**config.mk**
```make
export PLATFORM = asap7
export DESIGN_NAME = imm_pixel_scanner
export DESIGN_NICKNAME = d
export VERILOG_FILES = /design/src/rtl/imm_pixel_scanner.sv
export SDC_FILE = /design/constraint.sdc
export NUM_CORES = 1
export LEC_CHECK = 0
export BUFFER_PORTS_ARGS = -buffer_cell BUFx2_ASAP7_75t_R
export CAP_MARGIN = 10
export CORE_ASPECT_RATIO = 1.1
export CORE_MARGIN = 3
export CORE_UTILIZATION = 30
export CORNER = BC
export DETAILED_ROUTE_END_ITERATION = 12
export PLACE_DENSITY_LB_ADDON = 0.08
export SYNTH_ARGS = -nofsm -noshare
export SYNTH_HDL_FRONTEND = slang
export SYNTH_SLANG_ARGS = --single-unit
```
**constraint.sdc**
```tcl
# times in ps, capacitances in fF
create_clock -name clk -period 670 [get_ports clk]
set_clock_uncertainty 5 [all_clocks]
set_input_delay 67 -clock clk [delete_from_list [all_inputs] [get_ports clk]]
set_output_delay 67 -clock clk [all_outputs]
set_load 5 [all_outputs]
```
**src/rtl/imm_pixel_scanner.sv**
```systemverilog
// Raster-order frame-buffer scanner: reads one pixel per READ/CAPT pair and
// presents it with its (column,row) coordinates on a valid/ready output port.
module imm_pixel_scanner #(
   parameter int IMG_W = 320,
   parameter int IMG_H = 240
) (
   input  logic        clk,
   input  logic        rst_n,
   input  logic        start,
   output logic [16:0] mem_addr,
   output logic        mem_en,
   input  logic [11:0] mem_rdata,
   output logic [11:0] pixel,
   output logic [8:0]  i_p,
   output logic [7:0]  j_p,
   output logic        out_valid,
   input  logic        out_ready,
   output logic        busy,
   output logic        done,
   output logic [2:0]  dbg_state
);

   typedef enum logic [2:0] {
      S_IDLE = 3'd0,
      S_READ = 3'd1,
      S_CAPT = 3'd2,
      S_HOLD = 3'd3,
      S_FIN  = 3'd4
   } state_t;

   localparam logic [8:0] COL_LAST = 9'(IMG_W - 1);
   localparam logic [7:0] ROW_LAST = 8'(IMG_H - 1);

   state_t      r_state;
   logic [8:0]  r_col;
   logic [7:0]  r_row;
   logic [16:0] r_addr;
   logic        r_mem_en;
   logic [11:0] r_pixel;
   logic [8:0]  r_i_p;
   logic [7:0]  r_j_p;
   logic        r_out_valid;
   logic        r_busy;
   logic        r_done;

   logic w_xfer;
   logic w_last_col;
   logic w_last_row;

   // Handshake: a pixel moves on a rising edge where out_valid and out_ready
   // are both 1; out_valid never drops and pixel/i_p/j_p never change before that.
   assign w_xfer     = (r_state == S_HOLD) && r_out_valid && out_ready;
   assign w_last_col = (r_col == COL_LAST);
   assign w_last_row = (r_row == ROW_LAST);

   always_ff @(posedge clk or negedge rst_n) begin
      if (!rst_n) begin
         r_state     <= S_IDLE;
         r_col       <= '0;
         r_row       <= '0;
         r_addr      <= '0;
         r_mem_en    <= 1'b0;
         r_pixel     <= '0;
         r_i_p       <= '0;
         r_j_p       <= '0;
         r_out_valid <= 1'b0;
         r_busy      <= 1'b0;
         r_done      <= 1'b0;
      end else begin
         r_mem_en <= 1'b0;
         r_done   <= 1'b0;
         case (r_state)
            S_IDLE: begin
               if (start) begin
                  r_col    <= '0;
                  r_row    <= '0;
                  r_addr   <= '0;
                  r_mem_en <= 1'b1;
                  r_busy   <= 1'b1;
                  r_state  <= S_READ;
               end
            end
            S_READ: begin
               r_state <= S_CAPT;
            end
            S_CAPT: begin
               r_pixel     <= mem_rdata;
               r_i_p       <= r_col;
               r_j_p       <= r_row;
               r_out_valid <= 1'b1;
               r_state     <= S_HOLD;
            end
            S_HOLD: begin
               if (w_xfer) begin
                  r_out_valid <= 1'b0;
                  if (w_last_col && w_last_row) begin
                     r_done  <= 1'b1;
                     r_state <= S_FIN;
                  end else begin
                     // Address runs alongside col/row, so no multiply is needed.
                     r_addr   <= r_addr + 17'd1;
                     r_mem_en <= 1'b1;
                     r_state  <= S_READ;
                     if (w_last_col) begin
                        r_col <= '0;
                        r_row <= r_row + 8'd1;
                     end else begin
                        r_col <= r_col + 9'd1;
                     end
                  end
               end
            end
            S_FIN: begin
               r_busy  <= 1'b0;
               r_state <= S_IDLE;
            end
            default: begin
               r_state <= S_IDLE;
            end
         endcase
      end
   end

   assign mem_addr  = r_addr;
   assign mem_en    = r_mem_en;
   assign pixel     = r_pixel;
   assign i_p       = r_i_p;
   assign j_p       = r_j_p;
   assign out_valid = r_out_valid;
   assign busy      = r_busy;
   assign done      = r_done;
   assign dbg_state = r_state;

endmodule

```
Word-level counts from Yosys, hierarchy flattened
Cells that the tools add are included.
{"block": "totals", "reg_bits": 70, "output_inout_bits": 53, "elab_cells": 65}
{"block": "op_classes", "n_addsub": 3, "n_eq_ne": 10, "n_mux": 29, "reduce_logical": 12}
{"cell": "2-to-1 mux 17 bit", "count": 3}
{"cell": "2-to-1 mux 9 bit", "count": 4}
{"cell": "one-hot mux 17 bit (2 select lines)", "count": 1}
{"cell": "2-to-1 mux 8 bit", "count": 4}
{"cell": "one-hot mux 9 bit (2 select lines)", "count": 1}
{"cell": "adder 17 x 1 -> 17 bit (second input constant)", "count": 1}
{"cell": "one-hot mux 8 bit (2 select lines)", "count": 1}
{"cell": "one-hot mux 3 bit (4 select lines)", "count": 1}
{"cell": "adder 9 x 1 -> 9 bit (second input constant)", "count": 1}
{"cell": "== test 9 bit (second input constant)", "count": 1}
{"cell": "2-to-1 mux 3 bit", "count": 3}
{"cell": "adder 8 x 1 -> 8 bit (second input constant)", "count": 1}
{"cell": "== test 8 bit (second input constant)", "count": 1}
{"cell": "2-to-1 mux 1 bit", "count": 8}
{"cell": "!= test 2 bit (second input constant)", "count": 4}
{"cell": "== test 3 x 2 -> 1 bit (second input constant)", "count": 2}
{"cell": "one-hot mux 1 bit (2 select lines)", "count": 3}
{"cell": "AND reduction 2 bit", "count": 3}
{"cell": "nonzero test 2 bit", "count": 3}
{"cell": "AND reduction 5 bit", "count": 1}
{"cell": "AND reduction 4 bit", "count": 1}
{"cell": "== test 3 x 1 -> 1 bit (second input constant)", "count": 1}
{"cell": "== test 3 bit (second input constant)", "count": 1}
{"cell": "logical AND 1 bit", "count": 3}
{"cell": "logical NOT 3 bit", "count": 1}

Depth between registers and ports, before layout
Gate-level depths: netlist of run 1.
{"block": "logic_depth", "ltp_word": 5, "depth_mapped": 8, "ltp_nobuf": 6}

Least setup slack after synthesis of run 1
No wires, ideal clock.
{"block": "synth_timing", "path_kind": "reg2reg", "startpoint": "reg r_col[2]", "endpoint": "reg r_col[5]", "setup_time_ps": 14.9, "arrival_time_ps": 227.8, "required_ps": 650.1, "slack_ps": 422.4, "stages_incl_launch_ff": 8, "path_buffers": 2, "path_cell_list": "DFFASRHQNx1 -> OR4x2 -> OR5x1 -> BUFx6f -> OR3x2 -> BUFx6f -> NAND3x1 -> AND3x1"}
{"block": "synth_between", "elab_chain_cells": 5, "elab_cells_between_ends": 9, "cone_classes": "add/sub: 1; eq/ne: 2; mux: 4; reduce/logical: 2"}
{"element": "start: declaration", "line_no": "35", "rtl": "logic [8:0] r_col;"}
{"element": "start signal: assignment", "line_no": "108", "rtl": "r_col <= r_col + 9'd1;"}
{"element": "adder 9 x 1 -> 9 bit / == test 9 bit (equally long branches)", "line_no": "108, 53"}
{"element": "2-to-1 mux 9 bit", "line_no": "104", "rtl": "if (w_last_col) begin"}
{"element": "2-to-1 mux 9 bit", "line_no": "96", "rtl": "if (w_last_col && w_last_row) begin"}
{"element": "2-to-1 mux 9 bit", "line_no": "94", "rtl": "if (w_xfer) begin"}
{"element": "one-hot mux 9 bit (2 select lines)", "line_no": "72", "rtl": "case (r_state)"}
Several ways; a longest one is shown, not always the timed one. The select of a mux whose other input is x is not followed.
A chain may end at the register's enable or synchronous reset.

Worst setup path in the final report of run 1
{"block": "layout_timing", "startpoint": "reg r_state[2], in the netlist dbg_state[2]", "endpoint": "reg r_addr[10], in the netlist mem_addr[10]"}
{"block": "layout_between", "elab_chain_cells": 5, "elab_cells_between_ends": 10, "cone_classes": "eq/ne: 4; mux: 1; reduce/logical: 5"}
{"element": "start: declaration", "line_no": "34", "rtl": "state_t r_state;"}
{"element": "start signal: assignment", "line_no": "58", "rtl": "r_state <= S_IDLE;"}
{"element": "start signal: assignment", "line_no": "80", "rtl": "r_state <= S_READ;"}
{"element": "start signal: assignment", "line_no": "84", "rtl": "r_state <= S_CAPT;"}
{"element": "== test 3 x 2 -> 1 bit", "line_no": "52, 72"}
{"element": "logical AND 1 bit (2 in series)", "line_no": "52", "rtl": "assign w_xfer = (r_state == S_HOLD) && r_out_valid && out_ready;"}
{"element": "!= test 2 bit (no line)"}
{"element": "AND reduction 4 bit (no line)"}
{"element": "end signal: assignment", "line_no": "101", "rtl": "r_addr <= r_addr + 17'd1;"}
{"element": "end: declaration", "line_no": "37", "rtl": "logic [16:0] r_addr;"}
Several ways; a longest one is shown, not always the timed one.

==> results of run 1 <==
==> power by group through the flow <==
| stage | clock [uW] | sequential (uW) | combinational, uW |
|---|---|---|---|
| floorplan | 0 | 243 | 248 |
| global placement | 0 | 252 | 316 |
| detailed placement | 0 | 252 | 317 |
| CTS | 127 | 248 | 317 |
| global route | 132 | 251 | 329 |
| finish | 125 | 248 | 310 |
==> through the flow <==
stage	std cells	instance area [sq um]	power, uW	setup WS [ps]
finish	627	65.39	682.3	361.1
global route	627	65.39	711.9	347.9
CTS	627	65.39	692.6	365.8
detailed placement	611	63.47	568.5	367.9
global placement	611	63.47	567.6	371.9
floorplan	462	57.39	490.8	422.4
==> layout make-up <==
cell class                 instances  area, sq um  area share
clock buffer                      12        1.618     0.02475
clock inverter                     4       0.3062    0.004682
inverter                          74        3.251     0.04972
multi-input combinational        226        22.60      0.3456
sequential                        70        26.54      0.4058
tap                              102        2.974     0.04548
tie                               70        3.062     0.04682
timing repair buffer              69        5.045     0.07715
==> routing by layer <==
metal  vias up  GRT usage  wire length, microns  share of wire
M4          50    0.02134                   113          0.084
M3         163    0.08542                   651           0.48
M2        2238    0.08658                   521           0.39
M6           0          0                     0              0
M1        1499          -                     -              -
M5           0    0.01699                    62          0.046
M7           -          0                     0              0
==> flip-flops by register name, summed over array words and instances, names as in the netlist <==
name / count
r_row: 8
r_col: 9
i_p: 9
j_p: 8
done: 1
dbg_state: 3
busy: 1
out_valid: 1
mem_addr: 17
pixel: 12
mem_en: 1
==> logic make-up after synthesis <==
group | after synthesis
compound gates | 81
simple gates | 144
flops | 70
other cells | 1
xor+xnor | 1
buf+inv | 96
==> layout by cell type (no fill, tap or decap), types with 9 or more instances in the layout <==
| master | netlist | routed |
|---|---|---|
| BUFx4_ASAP7_75t_R | 0 | 9 |
| TIEHIx1_ASAP7_75t_R | 1 | 70 |
| AND2x2_ASAP7_75t_R | 18 | 18 |
| OA21x2_ASAP7_75t_R | 23 | 23 |
| BUFx2_ASAP7_75t_R | 17 | 68 |
| AO21x1_ASAP7_75t_R | 39 | 39 |
| OR3x1_ASAP7_75t_R | 16 | 16 |
| OR4x1_ASAP7_75t_R | 13 | 13 |
| DFFASRHQNx1_ASAP7_75t_R | 70 | 70 |
| AND3x1_ASAP7_75t_R | 28 | 28 |
| INVx1_ASAP7_75t_R | 73 | 73 |
| NAND2x1_ASAP7_75t_R | 28 | 28 |
==> worst max-delay path, stage by stage (launching register included) <==
cell,delay [ps]
DFFASRHQNx1_ASAP7_75t_R,94
INVx1_ASAP7_75t_R,27
OR3x4_ASAP7_75t_R,46
OR3x2_ASAP7_75t_R,50
NAND2x1_ASAP7_75t_R,39
INVx2_ASAP7_75t_R,11
AOI22x1_ASAP7_75t_R,11
==> worst paths after layout <==
kind                          startpoint      endpoint  slack (ps)  cells after the start
max                         dbg_state[2]  mem_addr[10]         361                      6
min                        mem_rdata[11]     pixel[11]          37                      3
max reg2reg                 dbg_state[2]  mem_addr[10]         361                      6
min reg2reg                 mem_addr[13]  mem_addr[13]          38                      1
max in group asynchronous          rst_n        i_p[5]         553                      1
min in group asynchronous          rst_n     pixel[11]          58                      1
==> flow_results.org, run 1 <==
** Synthesis
- For this run, the number of Yosys warnings is 1.
- Number of library cell types mapped by synthesis :: 33
- In this run the mean area of a mapped cell was 0.1383 sq um.
- Of the total synthesized cell area, the portion taken by AND, OR, NAND and NOR gates is 0.2564.
- Adder-cell share of the synthesized area :: 0
- Number of register bits inferred by synthesis :: 70
- Of all cell types, the one taking the most synthesized area is DFFASRHQNx1_ASAP7_75t_R.
- Async set or reset register ratio after synthesis :: 1.000
- Share of the synthesized netlist area taken by xor and xnor gates :: 0.002950
- Of the post-synthesis cell area, the dominant cell type holds 0.4881.
- After technology mapping, the gate count stands at 393.
- Most frequent cell after synthesis :: INVx1_ASAP7_75t_R
- Among all flip-flop cells after synthesis, the most frequent one is DFFASRHQNx1_ASAP7_75t_R.
- In the post-synthesis netlist, the biggest area contributors are DFFASRHQNx1_ASAP7_75t_R, AO21x1_ASAP7_75t_R, INVx1_ASAP7_75t_R.
- Synthesized area :: 54.37 sq um
- The compound-cell area share of the yosys netlist was 0.1563.
- The share of the Yosys chip area taken by registers is 0.4881.
- Counting instances in the post-synthesis netlist gives the leading cell types as INVx1_ASAP7_75t_R, DFFASRHQNx1_ASAP7_75t_R, AO21x1_ASAP7_75t_R.
- Dominant combinational cell family by area after synthesis :: simple AND/OR/NAND/NOR gates

** Routing
- Antenna-violating nets left :: 0
- After detailed routing, the number of vias per cell comes to 6.300.
- Mean routed wirelength per cell :: 2.150 microns
- Via Count :: 3950
- The pre-antenna-repair detailed-routing pass consisted of 4 iterations.
- Total wirelength of the detailed-routed design :: 1348 microns
- After the first detailed-routing iteration, the DRC count stood at 98.
- Number of remaining DRC errors :: 0

** STA
- Unrepaired setup endpoints after global routing :: false
- Relative slew margins :: 0.2541
- The final number of max-transition violations is 0.
- Of the available clock period, the critical path in the final layout requires 0.4611.
- Maximum operating frequency :: 3.237 GHz
- Hold timing on the final database bottoms out at a slack of 36.81 ps.
- Adding up every negative setup slack in the final design gives 0 ps.
- Counting I/O delays and the setup requirement, the final critical path takes 308.9 ps.
- The number of endpoints with negative hold slack in the final report came to 0.
- Setup violations remaining at the end of the flow were counted as 0.
- Transition time at the pin with the least slew margin :: 238.7 ps

** Critical path
- Crit path launch type :: register
- CP Class :: reg2reg
- For the worst setup path, the data required time is 699 ps.
- In this run the worst path has a maximum fanout of 23.
- CP Data Arrival Time :: 338 ps
- STA classifies the critical path endpoint as a register.

** Final layout
- Of the cells placed in the final design, the portion with a size suffix greater than 1 is 0.2686.
- Ant diodes :: 0
- The layout has 905 filler cells.
- Once layout is complete, the utilization of the core stands at 0.3711.
- Net count of the finished layout :: 536
- P&R area growth vs syn :: 20.27%

** Global route
- In the global route stage, overall resource usage came out at 0.04311.
- Vias in the first global route :: 3623
- Global routing finished with a remaining overflow of 0.
- Largest net degree at the start of global routing :: 71
- The first global-routing pass estimated 2061 microns of wire.

** Floorplan
- Core area :: 176.2 sq um
- Pin placement for this block handled 69 I/O pins.
- The die covers 378.9 sq um.
- The die is 20.12 microns tall.
- For this configuration, the core starts out at a cell density of 0.3085.
- In this run the horizontal extent of the chip is 18.84 microns.
- The floorplan has 51 rows.

** Placed design
- Total half-perimeter wirelength after legalization and detailed placement :: 996.9 microns
- Buffers placed on the I/O ports in this run total 68.
- Final GP Congestion :: 0.5256

** Power
- Part of the power in registers :: 0.363
- IR Drop Worst-Case VDD :: 1863 uV
- Internal portion of total power :: 395.5 uW
- Areal power density over the cells :: 10430 mW/mm^2
- Summed over all cells, the static leakage comes to 0.03042 uW.
- Net Sw Frac :: 0.4203
- Combinational fraction of design power :: 0.455
- Of the total power, the clock network draws 0.182.
- Switching component of the power :: 286.8 uW

** Clock network
- Number of clock sinks seen by CTS :: 70
- In this run, post-CTS repair resized a total of 0 instances.
- TritonCTS built the clock tree.
- Once the clock tree was built, the setup fixing pass inserted 0 buffers.
- In this run, post-CTS hold repair placed 0 buffers.
- Clock network latency to the later pin of the worst-skew pair :: 48 ps
- CTS Root Buffer Type :: BUFx4_ASAP7_75t_R
- Count of H-tree levels built during CTS :: 3
- The clock passes through at most 2 buffers.
- Clock tree synthesis inserted a total of 9 buffers.
- Worst-path clk slew :: 18 ps

** Flow run
- Across the run, the number of max-cap violations was 0.

** Min path
- Class of the tightest hold or removal check :: in2reg

** Status
- The flow ran to the end, and the final reports show no timing, DRC or antenna violations.
Note: power is estimated with default switching activity, not from simulation.
==> inputs of run 2 (changes only) <==
--- a/config.mk
+++ b/config.mk
@@ -5,6 +5,7 @@
 export SDC_FILE = /design/constraint.sdc
 export NUM_CORES = 1
 export LEC_CHECK = 0
+export ABC_AREA = 1
 export BUFFER_PORTS_ARGS = -buffer_cell BUFx2_ASAP7_75t_R
 export CAP_MARGIN = 10
 export CORE_ASPECT_RATIO = 1.1
==> constraint.sdc (replaced) <==
# times in ps, capacitances in fF
create_clock -name clk -period 320 [get_ports clk]
set_clock_uncertainty 5 [all_clocks]
set_input_delay 32 -clock clk [delete_from_list [all_inputs] [get_ports clk]]
set_output_delay 32 -clock clk [all_outputs]
set_load 5 [all_outputs]
==> flow_results.org, run 2 <==
** Status
- Outcome :: finished clean

** Synthesis
- The most used flip-flop cell after synthesis is DFFASRHQNx1_ASAP7_75t_R.
- The sequential element share of the synthesized area is 0.4350 (-0.05308).
- Synthesized area :: 61.00 sq um (+12%)
- The fraction of post-synthesis cell area in the top cell type by area is 0.4350 (-0.05308).
- In the synthesized netlist, the cells that appear most often are INVx1_ASAP7_75t_R, DFFASRHQNx1_ASAP7_75t_R, NOR2x1_ASAP7_75t_R.
- The number of distinct library cells after synthesis came to 29 (-12%).
- The yosys synthesis warning count was 1 (unchanged).
- The instance count of the mapped netlist is 440 (+12%).
- Average instance area after synthesis :: 0.1386 sq um (+0.22%)
- Most frequent cell after synthesis :: INVx1_ASAP7_75t_R
- The synthesis-stage register bit count is 70 (unchanged).
- Cell type with the largest total area after synthesis :: DFFASRHQNx1_ASAP7_75t_R
- Yosys attributes the largest share of cell area to DFFASRHQNx1_ASAP7_75t_R, OAI21x1_ASAP7_75t_R, NOR2x1_ASAP7_75t_R.
- The share of async-settable or async-resettable flops after synthesis is 1.000 (unchanged).

** Critical path
- The highest cell delay on the worst timing path was 67 ps (-27 ps).
- Worst path bufs/invs :: 1 (-1)
- CP Data Arrival Time :: 305 ps (-33 ps)
- Critical path's slowest cell :: DFFASRHQNx1_ASAP7_75t_R
- Crit-path cells :: NOR2x2, NAND2x2, NOR2x2, NOR3x2, OAI21x1, BUFx3, OAI21x1, OAI21x1
- CP Class :: reg2reg
- The peak fanout along the critical path came to 12 (-48%).
- Crit path launch type :: register
- The worst endpoint required time came to 358 ps (-342 ps).
- Endpoint kind of the worst setup timing path :: register
- Among cell families on the critical path, the largest total delay comes from simple AND/OR/NAND/NOR gates.
- The cell that appears most often on the critical path is OAI21x1_ASAP7_75t_R.

** Floorplan
- Number of ports placed on the die boundary :: 69 (unchanged)
- The site row count is 54 (+5.9%).
- Core area :: 197.6 sq um (+12%)
- The floorplan die area is 410.7 sq um (+8.4%).
- The die width is 19.60 microns (+4.0%).
- The initial core utilization was 0.3087 (about the same).
- Height of the chip :: 20.96 microns (+4.2%)

** Routing
- Number of remaining DRC errors :: 0 (unchanged)
- Mean routed wirelength per cell :: 1.865 microns (-13%)
- The number of nets with antenna violations after routing is 0 (unchanged).
- The total vias in the final route was 4003 (+1.3%).
- The length of the first detailed-routing pass in iterations came to 3 (-1).
- The count of routing violations after the opening detailed-route iteration came to 70 (-29%).
- The ratio of routed vias to standard cells was 5.646 (-10%).
- Total wirelength of the detailed-routed design :: 1322 microns (-1.9%)

** STA
- Final cycle utilization of the critical path :: 0.8352 (+0.3741)
- The worst slew margin relative to its limit was 0.3771 (+0.1229).
- Final hold slack :: 3.845 ps (-32.97 ps)
- Pins over their slew limit :: 0 (unchanged)
- The time the final worst path needs with I/O delays and setup was 267.2 ps (-41.67 ps).
- Maximum operating frequency :: 3.742 GHz (+16%)
- The pin slew with the least headroom to its limit is 199.3 ps (-39.34 ps).
- The post-route setup TNS is 0 ps (unchanged).
- Final setup violating endpoints :: 0 (unchanged)
- Fin. Hold Viols :: 0 (unchanged)
- Unrepaired setup endpoints after global routing :: false

** Placed design
- Cell area after placement :: 70.77 sq um (+12%)
- Total half-perimeter wirelength after legalization and detailed placement :: 981.8 microns (-1.5%)
- Final GP Congestion :: 0.5298 (+0.80%)
- Port bufs :: 68 (unchanged)

** Global route
- Total routing usage reported by global routing :: 0.03973 (-0.003380)
- Grt total ovfl :: 0 (unchanged)
- Wire length of the first global-routing pass :: 2074 microns (+0.63%)
- Vias in the first global route :: 3782 (+4.4%)
- Largest net degree at the start of global routing :: 71 (unchanged)

** Clock network
- Count of H-tree levels built during CTS :: 3 (unchanged)
- The later-pin clock latency in the skew report is 47 ps (about the same).
- Number of clock sinks seen by CTS :: 70 (unchanged)
- The tree is rooted in a BUFx4_ASAP7_75t_R.
- The number of buffers inserted during clock tree synthesis was 9 (unchanged).
- Worst-case clock buffer depth :: 2 (unchanged)
- The number of setup buffers added after CTS is 0 (unchanged).
- Worst-path clk slew :: 18 ps (about the same)
- TritonCTS built the clock tree.

** Flow run
- Number of max-cap violations :: 0 (unchanged)

** Power
- IR Drop Worst-Case VDD :: 4610 uV (+150%)
- Leakage power figure :: 0.03495 uW (+15%)
- Areal power density over the cells :: 18950 mW/mm^2 (+82%)
- The overall power consumption was 1400 uW (+110%).

** Final layout
- In the layout the commonest cells are BUFx2_ASAP7_75t_R, INVx1_ASAP7_75t_R, DFFASRHQNx1_ASAP7_75t_R, TIEHIx1_ASAP7_75t_R, NOR2x1_ASAP7_75t_R.
- The multi-input gate area in the final layout was 28.56 sq um (+26%).
- Post-route cell area :: 73.89 sq um (+13%)
- The area growth from synthesis to layout is 21.13%.
- Ant diodes :: 0 (unchanged)
- Net count of the finished layout :: 613 (+14%)
- The fraction of final layout cells sized beyond drive strength 1 is 0.2662 (-0.002348).
- The total of fill cells in the finished design came to 1038 (+15%).
- The number of flip-flops under the largest register name is 17 (unchanged).
- Area taken by flip-flops and latches :: 26.54 sq um (unchanged)
- Leaving out fill and tap cells, the most frequent cell in the layout is BUFx2_ASAP7_75t_R.

** Min path
- Class of the tightest hold or removal check :: in2reg
[run 2: changes by cell type in the layout (fill, tap and decap cells not counted), moves of 16 or more]
cell                 change
AND3x1_ASAP7_75t_R      -23
OA21x2_ASAP7_75t_R      -23
OAI21x1_ASAP7_75t_R     +47
BUFx2_ASAP7_75t_R       +19
NOR2x1_ASAP7_75t_R      +56
NAND2x1_ASAP7_75t_R     +16
[run 2: cell type report]
cell class	instances	share of cell area
clock inverter	4	0.004736
tie	70	0.04144
tap	108	0.04262
sequential	70	0.3591
inverter	80	0.04913
multi-input combinational	271	0.3865
timing repair buffer	95	0.09767
clock buffer	11	0.01875
[run 2: stage by stage]
step	setup slack [ps]	util	instances
global placement	62.99	0.3581	675
global route	40.98	0.3739	709
floorplan	114.6	-	509
finish	52.75	0.3739	709
detailed placement	57.72	0.3581	675
CTS	54.67	0.3728	706
[run 2: final timing paths]
check	slack (ps)	from	depth (start not counted)	endpoint
max in group asynchronous	246	rst_n	2	mem_addr[2]
max reg2reg	53	dbg_state[1]	8	r_row[2]
max	53	dbg_state[1]	8	r_row[2]
min	4	mem_rdata[1]	3	pixel[1]
min reg2reg	36	busy	1	busy
min in group asynchronous	7	rst_n	2	pixel[10]
[run 2: layer usage]
layer | wire [microns] | global-route usage | vias up
M3 | 608 | 0.07388 | 114
M1 | - | - | 1600
M6 | 0 | 0 | 0
M2 | 558 | 0.08638 | 2253
M7 | 0 | 0 | -
M4 | 116 | 0.02137 | 36
M5 | 39 | 0.01313 | 0
[run 2: kinds of logic (layout without fill, tap and decap cells)]
logic type | Yosys count | in the layout | share of synthesized area
flip-flops | 70 | 70 | 0.4350
XOR/XNOR | 11 | 11 | 0.02892
AO/OA/AOI/OAI | 100 | 100 | 0.1730
AND/OR/NAND/NOR | 160 | 160 | 0.2653
buffers and inverters | 98 | 190 | 0.09704
other | 1 | 70 | 0.0007170
[run 2: worst register-to-register path, delay by kind of cell (launching register included)]
kind / cells / stage delay, ps
AND/OR/NAND/NOR: 4 / 93
AO/OA/AOI/OAI: 3 / 62
buffers and inverters: 1 / 36
flip-flops: 1 / 67
[run 2: repair_timing]
| item | CTS | global route |
|---|---|---|
| resized for setup | 0 | 0 |
| hold buffers | 16 | 3 |
| endpoints found under the hold margin | 13 | 3 |
[run 2: power by group]
part           switching [uW]  total (uW)  internal [uW]  leakage [uW]
Combinational             518         763            244        0.0262
Clock                     127         244            117       0.00140
Sequential               67.9         394            326       0.00735
==> inputs of run 3 (changes only) <==
==> constraint.sdc (replaced) <==
# times in ps, capacitances in fF
create_clock -name clk -period 274 [get_ports clk]
set_clock_uncertainty 5 [all_clocks]
set_input_delay 27.4 -clock clk [delete_from_list [all_inputs] [get_ports clk]]
set_output_delay 27.4 -clock clk [all_outputs]
set_load 5 [all_outputs]
==> flow_results.org, run 3 (synthesis results as in run 2) <==
** Final layout
- The number of flip-flops under the largest register name was 17 (unchanged).
- The top cell types in the final layout, fill and taps aside, are BUFx2_ASAP7_75t_R, INVx1_ASAP7_75t_R, DFFASRHQNx1_ASAP7_75t_R, TIEHIx1_ASAP7_75t_R, NOR2x1_ASAP7_75t_R.
- The total of fill cells in the finished design was 1040 (+0.19%).
- The fraction of final layout cells sized beyond drive strength 1 came to 0.2829 (+0.01670).
- Leaving out fill and tap cells, the most frequent cell in the layout is BUFx2_ASAP7_75t_R.
- Ant diodes :: 0 (unchanged)
- From synthesis to final layout, the design area changed by 22.68%.
- The final net count is 626 (+2.1%).

** Floorplan
- Die width :: 19.60 microns (unchanged)
- Height of the chip :: 20.96 microns (unchanged)
- The number of primary I/O pins came to 69 (unchanged).
- Die outline area :: 410.7 sq um (unchanged)
- Core area :: 197.6 sq um (unchanged)
- The initial core utilization is 0.3087 (unchanged).
- Std-Cell Rows :: 54 (unchanged)

** Critical path
- The peak fanout along the critical path was 11 (-1).
- Worst reg-to-reg path cell count :: 7 (-1)
- The critical path in this run is classified as reg2reg.
- The arrival time at the worst endpoint came to 271 ps (-34 ps).
- Crit path launch type :: register
- STA classifies the critical path endpoint as a register.
- The worst endpoint required time came to 303 ps (-55 ps).

** Routing
- Drt initial violations :: 78 (+11%)
- The total vias in the final route came to 4058 (+1.4%).
- The length of the first detailed-routing pass in iterations is 2 (-1).
- The detailed-route DRC error count was 0 (unchanged).
- The total routed wirelength is 1369 microns (+3.6%).
- The number of nets with antenna violations after routing came to 0 (unchanged).
- The ratio of routed vias to standard cells was 5.613 (-0.59%).
- Mean routed wirelength per cell :: 1.893 microns (+1.6%)

** STA
- The post-route setup TNS came to 0 ps (unchanged).
- The final period utilization is 0.8826 (+0.04745).
- The final number of max-transition violations is 0 (unchanged).
- PnR worst setup slack :: 32.17 ps (-20.58 ps)
- Clock period minus final worst setup slack :: 241.8 ps (-25.42 ps)
- Transition time at the pin with the least slew margin :: 94.70 ps (-104.6 ps)
- Final setup violating endpoints :: 0 (unchanged)
- Fin. Hold Viols :: 0 (unchanged)
- Unrepaired setup endpoints after global routing :: false
- The worst slew margin relative to its limit came to 0.7041 (+0.3270).
- The top achievable clock speed was 4.135 GHz (+11%).

** Clock network
- CTS tree :: done
- The number of sinks on the clock net was 70 (unchanged).
- The number of buffers inserted during clock tree synthesis came to 9 (unchanged).
- The clock-pin slew reported for the worst setup and hold paths after clock tree synthesis was 20 ps (+2 ps).
- CTS Root Buffer Type :: BUFx4_ASAP7_75t_R
- Clock network latency to the later pin of the worst-skew pair :: 48 ps (about the same)
- The maximum count of clock buffers along a single path came to 2 (unchanged).
- Count of H-tree levels built during CTS :: 3 (unchanged)

** Global route
- Total routing usage reported by global routing :: 0.04133 (+0.001599)
- The via count of the first global-routing pass came to 3855 (+1.9%).
- Grt total ovfl :: 0 (unchanged)
- The largest net degree at the start of global routing came to 44 (-38%).
- The wire length of the first global-routing pass was 2135 microns (+2.9%).

** Placed design
- Post-place setup slack :: 34.45 ps (-23.27 ps)
- The number of buffer cells added on primary ports is 68 (unchanged).
- Final GP Congestion :: 0.5354 (+1.1%)
- The detailed-placement wirelength estimate came to 1030 microns (+4.9%).

** Min path
- The min-delay analysis places its worst path in the category in2async.

** Power
- The worst supply voltage drop on vdd came to 3996 uV (-13%).
- Areal power density over the cells :: 21840 mW/mm^2 (+15%)
- The static leakage was 0.03547 uW (+1.5%).

** Status
- Outcome :: finished clean

** Flow run
- Number of max-cap violations :: 0 (unchanged)
run 3: stage by stage:
| stage | hold slack [ps] | cells | power [uW] | util | cell area (sq um) |
|---|---|---|---|---|---|
| after floorplan | 5.497 | 509 | 1288 | - | 64.02 |
| after global placement | 33.92 | 678 | 1367 | 0.3595 | 71.03 |
| after detailed placement | 33.71 | 678 | 1373 | 0.3595 | 71.03 |
| after CTS | 5.666 | 723 | 1662 | 0.3787 | 74.84 |
| after global routing | 4.866 | 723 | 1714 | 0.3787 | 74.84 |
| final | 5.171 | 723 | 1634 | 0.3787 | 74.84 |
run 3: repair_timing:
item,CTS,global route
hold endpoints to repair,40,0
setup buffers,0,0
endpoints found under the setup margin,0,0
resized for setup,0,0
hold buffers,29,0
run 3: cell type report:
cell class	instances	area [sq um]	area share
clock buffer	10	1.152	0.01539
clock inverter	6	0.5395	0.007208
inverter	80	3.630	0.04851
multi-input combinational	271	28.56	0.3816
sequential	70	26.54	0.3546
tap	108	3.149	0.04208
tie	70	3.062	0.04091
timing repair buffer	108	8.209	0.1097
run 3: worst max-delay path, cell delays in order (launching register included):
cell,delay [ps]
DFFASRHQNx1_ASAP7_75t_R,62
NOR2x2_ASAP7_75t_R,21
NAND2x2_ASAP7_75t_R,14
BUFx3_ASAP7_75t_R,27
INVx2_ASAP7_75t_R,22
AOI21x1_ASAP7_75t_R,29
NAND2x2_ASAP7_75t_R,25
OAI21x1_ASAP7_75t_R,15
run 3: power breakdown:
group	total (uW)	switching, uW	internal [uW]	leakage [uW]
combinational	901	612	289	0.0268
clock	279	161	118	0.00132
sequential	455	75.3	380	0.00735
run 3: layer usage:
metal  routed length [microns]  GRT usage  up-vias
M3                         624    0.07628      115
M2                         589    0.09277     2281
M1                           -          -     1626
M4                         113    0.01996       36
M6                           0          0        0
M5                          41    0.01342        0
M7                           0          0        -
run 3: path summary, 6_finish.rpt:
path / startpoint / end / slack, ps
setup / recovery: dbg_state[0] / r_row[5] / 32
hold / removal: rst_n / r_row[6] / 5
setup reg to reg: dbg_state[0] / r_row[5] / 32
hold reg to reg: busy / busy / 34
max in group asynchronous: rst_n / mem_addr[12] / 190
min in group clk: mem_rdata[10] / pixel[10] / 8
